--- src/rtl/serial_fixed_accumulator_pkg.sv ---
// fixed_pkg: Q-format constants, FSM state type and a saturate helper shared by the fixed-point adders
package fixed_pkg;
    localparam int Q_DATA_WIDTH = 16;
    localparam int Q_FRACT_WIDTH = 8;
    localparam logic signed [Q_DATA_WIDTH-1:0] Q_MAX = 16'sh7FFF;
    localparam logic signed [Q_DATA_WIDTH-1:0] Q_MIN = 16'sh8000;
    localparam int Q_SAT_W = Q_DATA_WIDTH + 8;
    typedef enum logic [1:0] {IDLE, ACCUM, DONE} state_t;
    typedef struct packed {
        logic sat;
        logic [Q_DATA_WIDTH-1:0] data;
    } sat_t;
    function automatic int acc_width(input int dw, input int n);
        return dw + $clog2(n) + 1;
    endfunction
    function automatic sat_t saturate(input logic signed [Q_SAT_W-1:0] v);
        sat_t r;
        r.sat = (v > Q_SAT_W'(Q_MAX)) || (v < Q_SAT_W'(Q_MIN));
        r.data = (v > Q_SAT_W'(Q_MAX)) ? Q_MAX : (v < Q_SAT_W'(Q_MIN)) ? Q_MIN : v[Q_DATA_WIDTH-1:0];
        return r;
    endfunction
endpackage

--- src/rtl/serial_fixed_accumulator_if.sv ---
// serial_fixed_accumulator_if: operand stream in, saturated result stream out, plus synchronous abort
interface serial_fixed_accumulator_if #(parameter int DATA_WIDTH = 16);
    logic clear;
    logic [DATA_WIDTH-1:0] in_data;
    logic in_valid;
    logic in_ready;
    logic [DATA_WIDTH-1:0] out_data;
    logic out_sat;
    logic out_valid;
    logic out_ready;
    modport master (output clear, in_data, in_valid, out_ready, input in_ready, out_data, out_sat, out_valid);
    modport slave (input clear, in_data, in_valid, out_ready, output in_ready, out_data, out_sat, out_valid);
endinterface

--- src/rtl/serial_fixed_accumulator_saturate.sv ---
// fixed_saturate: clips a wide signed sum to DATA_WIDTH, flagging when clipping happened
module fixed_saturate #(
    parameter int DATA_WIDTH = 16,
    parameter int ACC_W = 19
) (
    input  logic signed [ACC_W-1:0]      sum,
    output logic        [DATA_WIDTH-1:0] data,
    output logic                         sat
);
    logic [ACC_W-DATA_WIDTH:0] top;
    assign top = sum[ACC_W-1:DATA_WIDTH-1];
    // in range only when every bit above the result MSB repeats the sign
    assign sat = !((&top) || !(|top));
    assign data = sat ? {sum[ACC_W-1], {(DATA_WIDTH-1){!sum[ACC_W-1]}}} : sum[DATA_WIDTH-1:0];
endmodule

--- src/rtl/serial_fixed_accumulator.sv ---
// serial_fixed_accumulator: sums N_IN serially delivered fixed-point operands into one saturated result
module serial_fixed_accumulator #(
    parameter int DATA_WIDTH = 16,
    parameter int FRACT_WIDTH = 8,
    parameter int N_IN = 3
) (
    input logic clk,
    input logic rst,
    serial_fixed_accumulator_if.slave bus
);
    import fixed_pkg::*;
    localparam int ACC_W = acc_width(DATA_WIDTH, N_IN);
    localparam int CNT_W = N_IN > 1 ? $clog2(N_IN) : 1;
    localparam logic [CNT_W-1:0] LAST = CNT_W'(N_IN - 1);
    if (N_IN < 1 || FRACT_WIDTH > DATA_WIDTH) begin : g_bad_params
        $error("serial_fixed_accumulator: illegal N_IN or FRACT_WIDTH");
    end
    state_t state_q, state_d;
    logic signed [ACC_W-1:0] acc_q, acc_d, op, sum;
    logic [CNT_W-1:0] cnt_q, cnt_d;
    logic [DATA_WIDTH-1:0] out_data_q, out_data_d, sat_data;
    logic out_sat_q, out_sat_d, sat_flag, accept;
    assign bus.in_ready = state_q != DONE;
    assign bus.out_valid = state_q == DONE;
    assign bus.out_data = out_data_q;
    assign bus.out_sat = out_sat_q;
    assign op = ACC_W'($signed(bus.in_data));
    // acc is held at zero in IDLE, so the first operand needs no special path
    assign sum = acc_q + op;
    assign accept = bus.in_valid && state_q != DONE;
    fixed_saturate #(.DATA_WIDTH(DATA_WIDTH), .ACC_W(ACC_W)) u_sat (
        .sum (sum),
        .data(sat_data),
        .sat (sat_flag)
    );
    always_comb begin
        state_d = state_q;
        acc_d = acc_q;
        cnt_d = cnt_q;
        out_data_d = out_data_q;
        out_sat_d = out_sat_q;
        if (bus.clear) begin
            state_d = IDLE;
            acc_d = '0;
            cnt_d = '0;
        end else if (accept && cnt_q == LAST) begin
            state_d = DONE;
            acc_d = '0;
            cnt_d = '0;
            out_data_d = sat_data;
            out_sat_d = sat_flag;
        end else if (accept) begin
            state_d = ACCUM;
            acc_d = sum;
            cnt_d = cnt_q + CNT_W'(1);
        end else if (state_q == DONE && bus.out_ready) begin
            state_d = IDLE;
        end
    end
    always_ff @(posedge clk or posedge rst) begin
        if (rst) begin
            state_q <= IDLE;
            acc_q <= '0;
            cnt_q <= '0;
            out_data_q <= '0;
            out_sat_q <= 1'b0;
        end else begin
            state_q <= state_d;
            acc_q <= acc_d;
            cnt_q <= cnt_d;
            out_data_q <= out_data_d;
            out_sat_q <= out_sat_d;
        end
    end
endmodule

--- src/flat_wrapper.sv ---
// flat-port wrapper written by rule: the top's interface ports become plain ports
module serial_fixed_accumulator_flat import fixed_pkg::*;
#(
    parameter int DATA_WIDTH = 16,
    parameter int FRACT_WIDTH = 8,
    parameter int N_IN = 3
)
  (clk, rst, bus_clear, bus_in_data, bus_in_valid, bus_out_ready, bus_in_ready, bus_out_data, bus_out_sat, bus_out_valid);
  serial_fixed_accumulator_if #(.DATA_WIDTH(DATA_WIDTH)) bus_i ();
  input logic clk;
  input logic rst;
  input wire logic [$bits(bus_i.clear)-1:0] bus_clear;
  input wire logic [$bits(bus_i.in_data)-1:0] bus_in_data;
  input wire logic [$bits(bus_i.in_valid)-1:0] bus_in_valid;
  input wire logic [$bits(bus_i.out_ready)-1:0] bus_out_ready;
  output wire logic [$bits(bus_i.in_ready)-1:0] bus_in_ready;
  output wire logic [$bits(bus_i.out_data)-1:0] bus_out_data;
  output wire logic [$bits(bus_i.out_sat)-1:0] bus_out_sat;
  output wire logic [$bits(bus_i.out_valid)-1:0] bus_out_valid;
  assign bus_i.clear = bus_clear;
  assign bus_i.in_data = bus_in_data;
  assign bus_i.in_valid = bus_in_valid;
  assign bus_i.out_ready = bus_out_ready;
  assign bus_in_ready = bus_i.in_ready;
  assign bus_out_data = bus_i.out_data;
  assign bus_out_sat = bus_i.out_sat;
  assign bus_out_valid = bus_i.out_valid;
  serial_fixed_accumulator #(.DATA_WIDTH(DATA_WIDTH), .FRACT_WIDTH(FRACT_WIDTH), .N_IN(N_IN)) u_core (.clk(clk), .rst(rst), .bus(bus_i));
endmodule
--- config.mk ---
export PLATFORM = asap7
export DESIGN_NAME = serial_fixed_accumulator_flat
export DESIGN_NICKNAME = d
export VERILOG_FILES = /design/src/rtl/serial_fixed_accumulator_pkg.sv /design/src/rtl/serial_fixed_accumulator_if.sv /design/src/rtl/serial_fixed_accumulator_saturate.sv /design/src/rtl/serial_fixed_accumulator.sv /design/src/flat_wrapper.sv
export SDC_FILE = /design/constraint.sdc
export NUM_CORES = 1
export LEC_CHECK = 0
export ABC_CLOCK_PERIOD_IN_PS = 770
export BUFFER_PORTS_ARGS = -buffer_cell BUFx2_ASAP7_75t_R
export CAP_MARGIN = 15
export CORE_ASPECT_RATIO = 2
export CORE_MARGIN = 0.5
export CORE_UTILIZATION = 60
export CORNER = TC
export CTS_CLUSTER_SIZE = 16
export DETAILED_ROUTE_END_ITERATION = 6
export PLACE_DENSITY = 0.87
export SLEW_MARGIN = 5
export SYNTH_ARGS = -nofsm -noshare
export SYNTH_HDL_FRONTEND = slang
export SYNTH_SLANG_ARGS = --single-unit
--- constraint.sdc ---
# times in ps, capacitances in fF
create_clock -name clk -period 770 [get_ports clk]
set_input_delay 115.5 -clock clk [delete_from_list [all_inputs] [get_ports clk]]
set_output_delay 115.5 -clock clk [all_outputs]
set_load 2 [all_outputs]
# ---- After elaboration in Yosys (flattened, before gate mapping)
# Cells that the tools add are included.
# W data, S select, Z words.
dict set report totals {
  output_inout_bits 19
  regBits 40
  elab_cells 34
  in_bits 21
}
dict set report classes {
  n_bitwise 1
  reduce_logical 12
  n_addsub 2
  n_mux 11
  n_eq_ne 3
}
# cell n
set ops {}
lappend ops {{$mux W19} 3}
lappend ops {{$add A19 B16 Y19} 1}
lappend ops {{$mux W16} 1}
lappend ops {{$mux W2} 7}
lappend ops {{$eq A2 B2 Y1 const B} 2}
lappend ops {{$reduce_and A4 Y1} 1}
lappend ops {{$reduce_bool A4 Y1} 1}
lappend ops {{$reduce_or A4 Y1} 1}
lappend ops {{$logic_and A1 B1 Y1} 3}
lappend ops {{$logic_not A1 Y1} 3}
lappend ops {{$reduce_bool A3 Y1} 1}
lappend ops {{$add A2 B1 Y2 const B} 1}
lappend ops {{$ne A2 B2 Y1 const B} 1}
lappend ops {{$reduce_and A2 Y1} 1}
lappend ops {{$logic_or A1 B1 Y1} 1}
lappend ops {{$not A1 Y1} 1}

# ---- Logic depth before layout (Yosys ltp)
# Gate-level depths: netlist (run 1).
dict set report logic_depth {
  depth_word 6
  mapped_depth 14
  ltp_nobuf 12
}

# ---- Modules after synthesis
# Synthesis (run 1) repeated with hierarchy kept, for this count alone.
dict set report unflattened {
  hier_cells 415
  hier_area_um2 53.057
}
# mod instances area_each_um2 seq_area_each_um2 cells_each
set by_module_without_submodules {}
lappend by_module_without_submodules {serial_fixed_accumulator 1 47.443 15.163 356}
lappend by_module_without_submodules {fixed_saturate 1 5.613 0.000 59}

# ---- Worst setup path before layout (run 1)
# No wires, ideal clock.
dict set report synth_timing {
  path_kind {input port to flip-flop}
  start {input bus_in_data[0]}
  end {register u_core.out_data_q[10] (netlist: u_core.bus.out_data[10])}
  path_stages 12
  slack_ps 312.9
  required_ps 742.6
  setup_time_ps 27.4
  arrival_time_ps 429.8
  cell_sequence {AND2x2 -> FAx1 -> INVx1 -> MAJx2 -> MAJx2 -> AO22x1 -> AO32x1 -> AO21x1 -> XOR2x2 -> OA21x2 -> BUFx6f -> AOI221x1}
}
dict set report synth_via {
  elab_chain_len 5
  elab_cells_between_ends 7
}
# element line
set synth_lines {}
lappend synth_lines {{from (decl)} flat_wrapper.sv:13} ;# input wire logic [$bits(bus_i.in_data)-1:0] bus_in_data;
lappend synth_lines {{$add A19 B16 Y19 (*)} serial_fixed_accumulator.sv:29} ;# assign sum = acc_q + op;
lappend synth_lines {{$reduce_or A4 Y1} serial_fixed_accumulator_saturate.sv:13} ;# assign sat = !((&top) || !(|top));
lappend synth_lines {{$logic_not A1 Y1} serial_fixed_accumulator_saturate.sv:13}
lappend synth_lines {{$logic_or A1 B1 Y1} serial_fixed_accumulator_saturate.sv:13}
lappend synth_lines {{$mux W16 (*)} serial_fixed_accumulator_saturate.sv:14} ;# assign data = sat ? {sum[ACC_W-1], {(DATA_WIDTH-1){!sum[ACC_W-1]}}} : sum[DATA_WIDTH-1:0];
lappend synth_lines {{to (signal assigned)} serial_fixed_accumulator.sv:71} ;# out_data_q <= out_data_d;
lappend synth_lines {{to (decl)} serial_fixed_accumulator.sv:21} ;# logic [DATA_WIDTH-1:0] out_data_q, out_data_d, sat_data;
# Mark *: on every way between the ends. The rest lies on a longest branch, timed or not.
# A chain may end at the register's enable or synchronous reset.

# ---- Final worst setup path (run 1)
dict set report layout_timing {
  start {register u_core.acc_q[0]}
  end {register u_core.out_data_q[8] (netlist: u_core.bus.out_data[8])}
}
dict set report layout_via {
  elab_chain_len 5
  elab_cells_between_ends 7
}
# element line
set layout_lines {}
lappend layout_lines {{from (decl)} serial_fixed_accumulator.sv:19} ;# logic signed [ACC_W-1:0] acc_q, acc_d, op, sum;
lappend layout_lines {{from (signal assigned)} serial_fixed_accumulator.sv:63} ;# acc_q <= '0;
lappend layout_lines {{from (signal assigned)} serial_fixed_accumulator.sv:69} ;# acc_q <= acc_d;
lappend layout_lines {{$add A19 B16 Y19 (*)} serial_fixed_accumulator.sv:29}
lappend layout_lines {{$reduce_or A4 Y1} serial_fixed_accumulator_saturate.sv:13}
lappend layout_lines {{$logic_not A1 Y1} serial_fixed_accumulator_saturate.sv:13}
lappend layout_lines {{$logic_or A1 B1 Y1} serial_fixed_accumulator_saturate.sv:13}
lappend layout_lines {{$mux W16 (*)} serial_fixed_accumulator_saturate.sv:14}
# Marks and branches as above.

==> metrics.txt, run 1 <==
Setup-failing EPs final=0; vias in the first global route=roughly 3,200; Max-slew headroom=35.36%; Worst-Skew Late Latency=slightly below 60 ps; post-synthesis sequential area ratio=about a third; Crit. End Element=flop; Layout Area Growth over Synthesis=15.33%; Vias/cell=between 6 and 7; CTS tree=built; CTS Hold Bufs=0; top cell type's share of synthesized area=about a third; first-pass GRT wire length=roughly 1.4 mm; ys flop type=DFFASRHQNx1; library cells used by synthesis=44; critical path class=flop to flop; Arrival @ worst endpoint=between 500 and 600 ps; cts repair resizes=0; synthesized instance count=between 300 and 400; CTS Buffer Depth=2; Synth area leaders=DFFASRHQNx1 (33%), XNOR2x2 (5.0%), OAI22x1 (4.8%); die width=a little over 7 µm; Starting Density=~61%; status=completed; final hold viol count=0; # nets final=between 400 and 500; most common cell after layout, fill and taps aside=INVx1; Die Y=13.30 µm; flops & latches, synth=40; Port Buffers=39; TritonRoute pass-1 iters=3; final core utilization=between 70% and 80%; Syn Area/Cell=0.1445 µm²; Final Skew=approximately 4 ps; # H-tree levels=2; n_diodes=0; CP Max Fanout=9; clock sinks=40; top achievable clock speed=around 2.1 GHz; Tcrit/Tclk final=61.21%; gpl congestion=between 0.5 and 0.6; LEAKAGE=approximately 34 nW; area of the multi-input gates=about 27 µm²; Pwr Density=roughly 4900 mW/mm²; M3 wire length=roughly 550 µm; slowest cell on the critical path=DFFASRHQNx1; fill count=402; HPWL after DPL=693.9 µm; CP required=~800 ps; Core Area=roughly 74 µm²; DP Cell Count=between 400 and 500; RSZ-0062 raised after global routing=false; max-slew violation count=0; Detailed Route Iter0 Violations=76; Non-Filler Instances=480; area leader, netlist=DFFASRHQNx1; Avg WL per Cell=1.888 µm; Core Rows=45; crit-path cells=INVx1 > AND2x2 > FAx1 > INVx1 > MAJx2 > MAJx2 > AO22x1 > AO32x1 > AO21x1 > XOR2x2 > AND3x1 > AOI221x1; VDD IR max=~1.2 mV; total die area=approximately 95 µm²; TritonCTS Buffers=5; Final Critical Period=471.4 ps; Reg clk slew, reported paths=between 20 and 30 ps; M4 wire length=between 70 and 80 µm; post-route ant nets=0; Worst Hold Class=flop to flop; via count=about 3,300; share of layout cells above drive strength 1=between 30 and 40%; wl on M2=247 µm; Root Buffer=BUFx4; Storage cell area=around 15 µm²; postcts setup bufs=0; Slew @ Worst Pin=206.9 ps; I/O pin cnt=40; synthesized area=between 40 and 50 µm²; largest net degree at the start of global routing=41; number of max-cap violations=0; critical path launch point type=flop; number of remaining DRC errors=0; Synth async-reset ratio=100.0%; Yosys warning count=1; gr usage total=between 10 and 15%; most frequent cells in the layout=INVx1 (43), DFFASRHQNx1 (40), TIEHIx1 (40); grt ovf=0; slowest stage delay, CP=67 ps; Sum Neg Setup Slack=0 ps; final WL=about 910 µm
[where the power goes]
part,switching (mW),internal [mW]
clock network,0.0227,0.0175
registers,0.0154,0.0747
logic,0.0638,0.0621
[per-layer routing]
metal  vias up  track usage [%]  part of all wire, %
M3         197            30.33                   61
M4          35            2.020                  7.9
M2        1838            21.86                   27
M7           -                0                    0
M1        1193                -                    -
M5           0            4.450                  3.8
M6           0                0                    0
[cell usage after synthesis, types with 3 or more instances]
master,number
NOR3x1,3
MAJx2,3
OR2x2,9
AND4x2,3
NOR2x1,6
AND2x2,23
XOR2x2,10
AO22x1,13
OA211x2,9
OA21x2,4
NAND2x1,11
XNOR2x1,12
AOI211x1,3
OAI21x1,8
AO21x1,15
AND3x1,12
BUFx2,6
XNOR2x2,14
AOI221x1,8
OR2x4,3
INVx1,43
BUFx6f,4
OAI22x1,15
AOI21x1,4
DFFASRHQNx1,40
AO32x1,11
[layout make-up]
cell class                 instances  area share, %
inverter                          45          3.874
timing repair buffer              42          5.936
tie                               40          3.344
tap                               90          5.017
sequential                        40          28.99
clock inverter                     2         0.3344
multi-input combinational        215          51.20
clock buffer                       6          1.310
[registers in the layout, summed over array words and instances (netlist names)]
register             cells
u_core.bus.out_sat       1
u_core.cnt_q             2
u_core.acc_q            19
u_core.bus.out_data     16
u_core.state_q           2
[kinds of logic after synthesis]
kind of cell,Yosys count,share of synthesized area (%)
compound gates,99,28.80
other cells,1,0.09643
fa+ha+maj,4,1.318
xor+xnor,36,13.11
buf+inv,58,7.425
flops,40,33.43
simple gates,76,15.81
[worst paths after layout]
path,slack [ps],cells after the start,from,to
hold reg to reg,60,1,u_core.bus.out_data[1]$_DFFE_PP0P_,u_core.bus.out_data[1]$_DFFE_PP0P_
setup / recovery,299,12,u_core.acc_q[0]$_DFFE_PP0P_,u_core.bus.out_data[8]$_DFFE_PP0P_
setup reg to reg,299,12,u_core.acc_q[0]$_DFFE_PP0P_,u_core.bus.out_data[8]$_DFFE_PP0P_
max in group asynchronous,640,3,rst,u_core.acc_q[8]$_DFFE_PP0P_
min in group asynchronous,93,3,rst,u_core.bus.out_data[9]$_DFFE_PP0P_
hold / removal,60,1,u_core.bus.out_data[1]$_DFFE_PP0P_,u_core.bus.out_data[1]$_DFFE_PP0P_
[worst max-delay path: cells and delay by family, from the launching register on]
family	cells	cell delay (ps)
flip-flops	1	67
adder cells (fa/ha/maj)	3	90
AO/OA/AOI/OAI	4	121
AND/OR/NAND/NOR	2	91
XOR/XNOR	1	53
buffers and inverters	2	36
[metrics by stage]
stage / hold WS, ps / power (mW) / cell area (µm²) / setup WS (ps)
floorplan: 55.03 / 0.1904 / 47.06 / 312.9
global placement: 59.24 / 0.2149 / 51.45 / 253.1
detailed placement: 60.98 / 0.2164 / 51.45 / 240.6
CTS: 59.98 / 0.2556 / 52.31 / 297.7
global route: 61.77 / 0.2638 / 52.31 / 280.6
finish: 60.32 / 0.2562 / 52.31 / 298.6
Power figures use the tool's default switching activity.
==> inputs of run 2 (changes only) <==
--- a/config.mk
+++ b/config.mk
@@ -5,16 +5,16 @@
 export SDC_FILE = /design/constraint.sdc
 export NUM_CORES = 1
 export LEC_CHECK = 0
-export ABC_CLOCK_PERIOD_IN_PS = 770
+export ABC_CLOCK_PERIOD_IN_PS = 490
 export BUFFER_PORTS_ARGS = -buffer_cell BUFx2_ASAP7_75t_R
 export CAP_MARGIN = 15
 export CORE_ASPECT_RATIO = 2
 export CORE_MARGIN = 0.5
-export CORE_UTILIZATION = 60
+export CORE_UTILIZATION = 59
 export CORNER = TC
 export CTS_CLUSTER_SIZE = 16
 export DETAILED_ROUTE_END_ITERATION = 6
-export PLACE_DENSITY = 0.87
+export PLACE_DENSITY = 0.86
 export SLEW_MARGIN = 5
 export SYNTH_ARGS = -nofsm -noshare
 export SYNTH_HDL_FRONTEND = slang
==> constraint.sdc (replaced) <==
# times in ps, capacitances in fF
create_clock -name clk -period 490 [get_ports clk]
set_input_delay 73.5 -clock clk [delete_from_list [all_inputs] [get_ports clk]]
set_output_delay 73.5 -clock clk [all_outputs]
set_load 2 [all_outputs]
==> metrics.txt, run 2 (synthesized netlist as in run 1, its figures left out) <==
status=completed (unchanged); Sum Neg Setup Slack=0 ps (unchanged); RSZ-0062 raised after global routing=false (unchanged); Tcrit/Tclk final=92.95% (was 61.21%); CP Max Fanout=8 (was 9); crit-path cells=INVx1 > AND2x2 > FAx1 > INVx1 > MAJx2 > MAJx2 > AO21x1 > AOI211x1 > XNOR2x1 > OR4x2 > AND3x1 > AOI221x1 (was INVx1 > AND2x2 > FAx1 > INVx1 > MAJx2 > MAJx2 > AO22x1 > AO32x1 > AO21x1 > XOR2x2 > AND3x1 > AOI221x1); largest net degree at the start of global routing=41 (unchanged); first-pass GRT wire length=1.386 mm (was 1.445 mm); critical path class=flop to flop (unchanged); M3 wire length=538 µm (was 551 µm); Layout Area Growth over Synthesis=14.88% (was 15.33%); max-slew violation count=0 (unchanged); total die area=96.45 µm² (was 95.04 µm²); vias in the first global route=3,128 (was 3,151); pre-CTS setup slack=22.44 ps (was 240.6 ps); gpl congestion=0.5344 (was 0.5338); Pwr Density=7534 mW/mm² (was 4898 mW/mm²); clock sinks=40 (unchanged); Final Critical Period=455.5 ps (was 471.4 ps); Clk network pwr share=13.4% (was 15.7%); LEAKAGE=33.59 nW (was 33.91 nW); most frequent cells in the layout=INVx1 (43), DFFASRHQNx1 (40), TIEHIx1 (40) (unchanged); # H-tree levels=2 (unchanged); CTS Hold Bufs=0 (unchanged); Max-slew headroom=24.41% (was 35.36%); CTS Buffer Depth=2 (unchanged); slowest cell on the critical path=DFFASRHQNx1 (unchanged); Comb pwr share=50.6% (was 49.2%); Reg clk slew, reported paths=25 ps (was 26 ps); CP Buf/Inv Count=2 (unchanged); Reg power frac=36.0% (was 35.2%); M4 wire length=49 µm (was 72 µm); top achievable clock speed=2.196 GHz (was 2.122 GHz); post-route ant nets=0 (unchanged); P_sw=0.1560 mW (was 0.1019 mW); Crit. End Element=flop (unchanged); Vias/cell=6.645 (was 6.798); share of layout cells above drive strength 1=35.22% (was 35.38%); n_diodes=0 (unchanged); Final Skew=4.123 ps (was 4.066 ps); TritonRoute pass-1 iters=4 (was 3); Slew @ Worst Pin=241.9 ps (was 206.9 ps); Port Buffers=39 (unchanged); Internal Power=0.2365 mW (was 0.1543 mW); Largest Register=u_core.acc_q (unchanged); most common cell after layout, fill and taps aside=INVx1 (unchanged); Detailed Route Iter0 Violations=63 (was 76); critical path launch point type=flop (unchanged); max reg flops=19 (unchanged); hold path startpoint=bus_out_ready (was u_core.bus.out_data[1]$_DFFE_PP0P_); HPWL after DPL=696.5 µm (was 693.9 µm); Die Y=13.40 µm (was 13.30 µm); reg-to-reg startpoint=u_core.acc_q[0]$_DFFE_PP0P_ (unchanged); Core Area=74.80 µm² (was 74.14 µm²); wl on M2=254 µm (was 247 µm); VDD IR max=1.739 mV (was 1.160 mV); Avg WL per Cell=1.810 µm (was 1.888 µm); Arrival @ worst endpoint=492 ps (was 518 ps); slowest stage delay, CP=70 ps (was 67 ps); number of remaining DRC errors=0 (unchanged); Critical path origin=u_core.acc_q[0]$_DFFE_PP0P_ (unchanged); CTS tree=built (unchanged); grt ovf=0 (unchanged); TritonCTS Buffers=5 (unchanged); worst setup margin=34.53 ps (was 298.6 ps); CP required=527 ps (was 817 ps); final hold viol count=0 (unchanged); postcts setup bufs=0 (unchanged); via count=3,183 (was 3,263); Root Buffer=BUFx4 (unchanged); Core Rows=45 (unchanged); final WL=867 µm (was 906 µm); Starting Density=60.64% (was 61.18%); die width=7.199 µm (was 7.148 µm); number of max-cap violations=0 (unchanged); Sw Ratio=39.75% (was 39.76%); Max Used Layer=M5 (unchanged); I/O pin cnt=40 (unchanged); delay-heaviest family, CP=simple AND/OR/NAND/NOR gates (was compound AO/OA/AOI/OAI gates); gr usage total=11.72% (was 12.32%); # nets final=411 (unchanged); Worst Hold Class=primary input to flop (was flop to flop); Setup-failing EPs final=0 (unchanged); cts repair resizes=0 (unchanged); Worst-Skew Late Latency=58 ps (was 59 ps)
-- run 2: tightest hold or removal path, delay by kind of cell --
family,cells,cell delay (ps)
AO/OA/AOI/OAI,2,28
buffers and inverters,1,13
-- run 2: worst paths after layout --
| check | end | slack (ps) | depth (start not counted) |
|---|---|---|---|
| min | u_core.state_q[1]$_DFFE_PP0P_ | 40 | 3 |
| min reg2reg | u_core.bus.out_data[1]$_DFFE_PP0P_ | 57 | 1 |
| max | u_core.bus.out_data[12]$_DFFE_PP0P_ | 35 | 12 |
| min in group asynchronous | u_core.state_q[1]$_DFFE_PP0P_ | 53 | 3 |
| max reg2reg | u_core.bus.out_data[12]$_DFFE_PP0P_ | 35 | 12 |
| max in group asynchronous | u_core.bus.out_data[8]$_DFFE_PP0P_ | 403 | 3 |
-- run 2: final cells by class --
cell class                 instances  area [µm²]
multi-input combinational        215       26.78
fill                             420       22.69
sequential                        40       15.16
timing repair buffer              42       3.106
tap                               90       2.624
inverter                          45       2.027
tie                               40       1.750
clock buffer                       5      0.5103
clock inverter                     2      0.1458
-- run 2: metrics by stage --
stage               util (%)  total power [mW]  std cells  cell area [µm²]  hold slack (ps)
floorplan                  -            0.2992        353            47.06            55.03
global placement       68.79            0.3386        472            51.45            58.11
detailed placement     68.79            0.3410        472            51.45            58.88
CTS                    69.67            0.3924        479            52.11            39.23
global route           69.67            0.4047        479            52.11            38.39
finish                 69.67            0.3926        479            52.11            39.63
-- run 2: power groups by stage --
| stage | sequential (mW) | combinational, mW | clock (mW) |
|---|---|---|---|
| floorplan | 0.138 | 0.161 | 0 |
| global placement | 0.143 | 0.196 | 0 |
| detailed placement | 0.143 | 0.198 | 0 |
| CTS | 0.141 | 0.198 | 0.0529 |
| global route | 0.143 | 0.206 | 0.0556 |
| finish | 0.141 | 0.199 | 0.0525 |
-- run 2: metal layers --
metal  track usage, %  vias to the layer above
M7                  0                        -
M4              1.831                       32
M2              20.62                     1801
M1                  -                     1194
M3              29.19                      156
M6                  0                        0
M5              3.878                        0
==> inputs of run 3 (changes only) <==
--- a/config.mk
+++ b/config.mk
@@ -8,7 +8,6 @@
 export ABC_CLOCK_PERIOD_IN_PS = 490
 export BUFFER_PORTS_ARGS = -buffer_cell BUFx2_ASAP7_75t_R
 export CAP_MARGIN = 15
-export CORE_ASPECT_RATIO = 2
 export CORE_MARGIN = 0.5
 export CORE_UTILIZATION = 59
 export CORNER = TC
==> metrics.txt, run 3 (synthesized netlist as in run 1, its figures left out) <==
status=completed (unchanged); final WL=835 µm (was 867 µm); # nets final=410 (was 411); grt ovf=0 (unchanged); die width=9.768 µm (was 7.199 µm); Layout Area Growth over Synthesis=13.02% (was 14.88%); worst hold slack=38.58 ps (was 39.63 ps); crit-path cells=INVx1 > AND2x2 > FAx1 > INVx1 > MAJx2 > MAJx2 > AO22x1 > AO32x1 > AO21x1 > XOR2x2 > BUFx3 > OA21x2 > AOI221x1 (was INVx1 > AND2x2 > FAx1 > INVx1 > MAJx2 > MAJx2 > AO21x1 > AOI211x1 > XNOR2x1 > OR4x2 > AND3x1 > AOI221x1); pre-CTS setup slack=21.11 ps (was 22.44 ps); Worst-Skew Late Latency=56 ps (was 58 ps); Core Area=75.12 µm² (was 74.80 µm²); CP Max Fanout=8 (unchanged); LEAKAGE=33.46 nW (was 33.59 nW); total die area=95.41 µm² (was 96.45 µm²); Max-slew headroom=19.65% (was 24.41%); TritonRoute pass-1 iters=4 (unchanged); DP Cell Count=445 (was 472); Worst R2R End=u_core.bus.out_data[8]$_DFFE_PP0P_ (was u_core.bus.out_data[12]$_DFFE_PP0P_); Die Y=9.768 µm (was 13.40 µm); Crit. End Element=flop (unchanged); share of layout cells above drive strength 1=35.05% (was 35.22%); Arrival @ worst endpoint=504 ps (was 492 ps); Vias/cell=7.119 (was 6.645); reg-to-reg startpoint=u_core.acc_q[0]$_DFFE_PP0P_ (unchanged); post-route ant nets=0 (unchanged); vias in the first global route=2,996 (was 3,128); CP required=536 ps (was 527 ps); Tcrit/Tclk final=93.46% (was 92.95%); slowest cell on the critical path=DFFASRHQNx1 (unchanged); max-slew violation count=0 (unchanged); Largest Register=u_core.acc_q (unchanged); worst reg-to-reg setup slack=32 ps (was 35 ps); Slew @ Worst Pin=257.1 ps (was 241.9 ps); slowest stage delay, CP=71 ps (was 70 ps); postcts setup bufs=0 (unchanged); largest net degree at the start of global routing=41 (unchanged); gr usage total=11.02% (was 11.72%); post-route cell area=51.26 µm² (was 52.11 µm²); CTS Buffer Depth=2 (unchanged); Sum Neg Setup Slack=0 ps (unchanged); VDD IR max=1.835 mV (was 1.739 mV); final hold viol count=0 (unchanged); Worst Hold Class=primary input to flop (unchanged); cts repair resizes=0 (unchanged); critical path launch point type=flop (unchanged); Pwr Density=7627 mW/mm² (was 7534 mW/mm²); CTS Hold Bufs=0 (unchanged); number of remaining DRC errors=0 (unchanged); placed cell areas=50.61 µm² (was 51.45 µm²); worst setup margin=32.03 ps (was 34.53 ps); most common cell after layout, fill and taps aside=BUFx2 (was INVx1); clock sinks=40 (unchanged); worst hold stages=3 (unchanged); Core Rows=32 (was 45); n_diodes=0 (unchanged); most frequent cells in the layout=BUFx2 (44), INVx1 (43), DFFASRHQNx1 (40), TIEHIx1 (40), AND2x2 (23) (was INVx1 (43), DFFASRHQNx1 (40), TIEHIx1 (40)); via count=3,218 (was 3,183); Non-Filler Instances=452 (was 479); Setup-failing EPs final=0 (unchanged); Port Buffers=39 (unchanged); Reg2Reg Depth=13 (was 12); I/O pin cnt=40 (unchanged); HPWL after DPL=641 µm (was 696.5 µm); # H-tree levels=2 (unchanged); Final Skew=5.906 ps (was 4.123 ps); Reg clk slew, reported paths=36 ps (was 25 ps); top achievable clock speed=2.184 GHz (was 2.196 GHz); Final Critical Period=458.0 ps (was 455.5 ps); Root Buffer=BUFx2 (was BUFx4); Avg WL per Cell=1.847 µm (was 1.810 µm); Detailed Route Iter0 Violations=71 (was 63); TritonCTS Buffers=5 (unchanged); max reg flops=19 (unchanged); Worst Hold End=u_core.state_q[1]$_DFFE_PP0P_ (unchanged); Starting Density=60.38% (was 60.64%); critical path class=flop to flop (unchanged); gpl congestion=0.5819 (was 0.5344); CTS tree=built (unchanged); number of max-cap violations=0 (unchanged); first-pass GRT wire length=1.364 mm (was 1.386 mm); RSZ-0062 raised after global routing=false (unchanged); hold path startpoint=bus_out_ready (unchanged)
## run 3: cell count changes in the layout (fill, tap and decap cells not counted)
cell    change
BUFx4       -5
INVx4       +1
BUFx10      +1
INVx3       -2
BUFx2       +5
BUFx3       -1
## run 3: critical path, delay by kind of cell (launching register included)
kind / cells / cell delay, ps
compound gates: 5 / 159
fa+ha+maj: 3 / 89
flops: 1 / 71
buf+inv: 3 / 64
xor+xnor: 1 / 37
simple gates: 1 / 27
## run 3: layout make-up
type / instances / area (µm²)
Inverter: 45 / 2.027
Timing Repair Buffer: 41 / 3.018
Sequential cell: 40 / 15.16
Clock buffer: 6 / 0.5686
Tie cell: 40 / 1.750
Clock inverter: 1 / 0.08748
Multi-Input combinational cell: 215 / 26.78
Tap cell: 64 / 1.866
Fill cell: 403 / 23.85
## run 3: per-stage QoR
stage | power [mW] | utilization [%]
2_1_floorplan | 0.2992 | -
3_3_place_gp | 0.3378 | 67.37
3_5_place_dp | 0.3397 | 67.37
4_1_cts | 0.3911 | 68.25
5_1_grt | 0.4041 | 68.25
6_report | 0.3910 | 68.25
## run 3: worst max-delay path by stage
stage / startpoint / end / slack [ps] / cells after the start
2_1_floorplan: u_core.acc_q[0]$_DFFE_PP0P_ / u_core.bus.out_data[10]$_DFFE_PP0P_ / 66 / 13
3_3_place_gp: bus_in_data[0] / u_core.bus.out_data[10]$_DFFE_PP0P_ / 29 / 13
3_5_place_dp: bus_in_data[0] / u_core.bus.out_data[5]$_DFFE_PP0P_ / 21 / 13
4_1_cts: u_core.acc_q[0]$_DFFE_PP0P_ / u_core.bus.out_data[5]$_DFFE_PP0P_ / 33 / 13
5_1_grt: u_core.acc_q[0]$_DFFE_PP0P_ / u_core.bus.out_data[8]$_DFFE_PP0P_ / 19 / 13
6_report: u_core.acc_q[0]$_DFFE_PP0P_ / u_core.bus.out_data[8]$_DFFE_PP0P_ / 32 / 13
## run 3: per-layer routing
metal  global-route usage (%)  wire [µm]  vias up
M7                          0          0        -
M6                          0          0        0
M5                      3.623         36        0
M4                      2.478         89       40
M3                      22.84        428      221
M2                      24.89        280     1767
M1                          -          -     1190
## run 3: power breakdown
part	switching (mW)	internal [mW]	total [mW]
Sequential	0.0234	0.117	0.140
Clock	0.0328	0.0200	0.0527
Combinational	0.0991	0.0987	0.198
Total	0.155	0.236	0.391
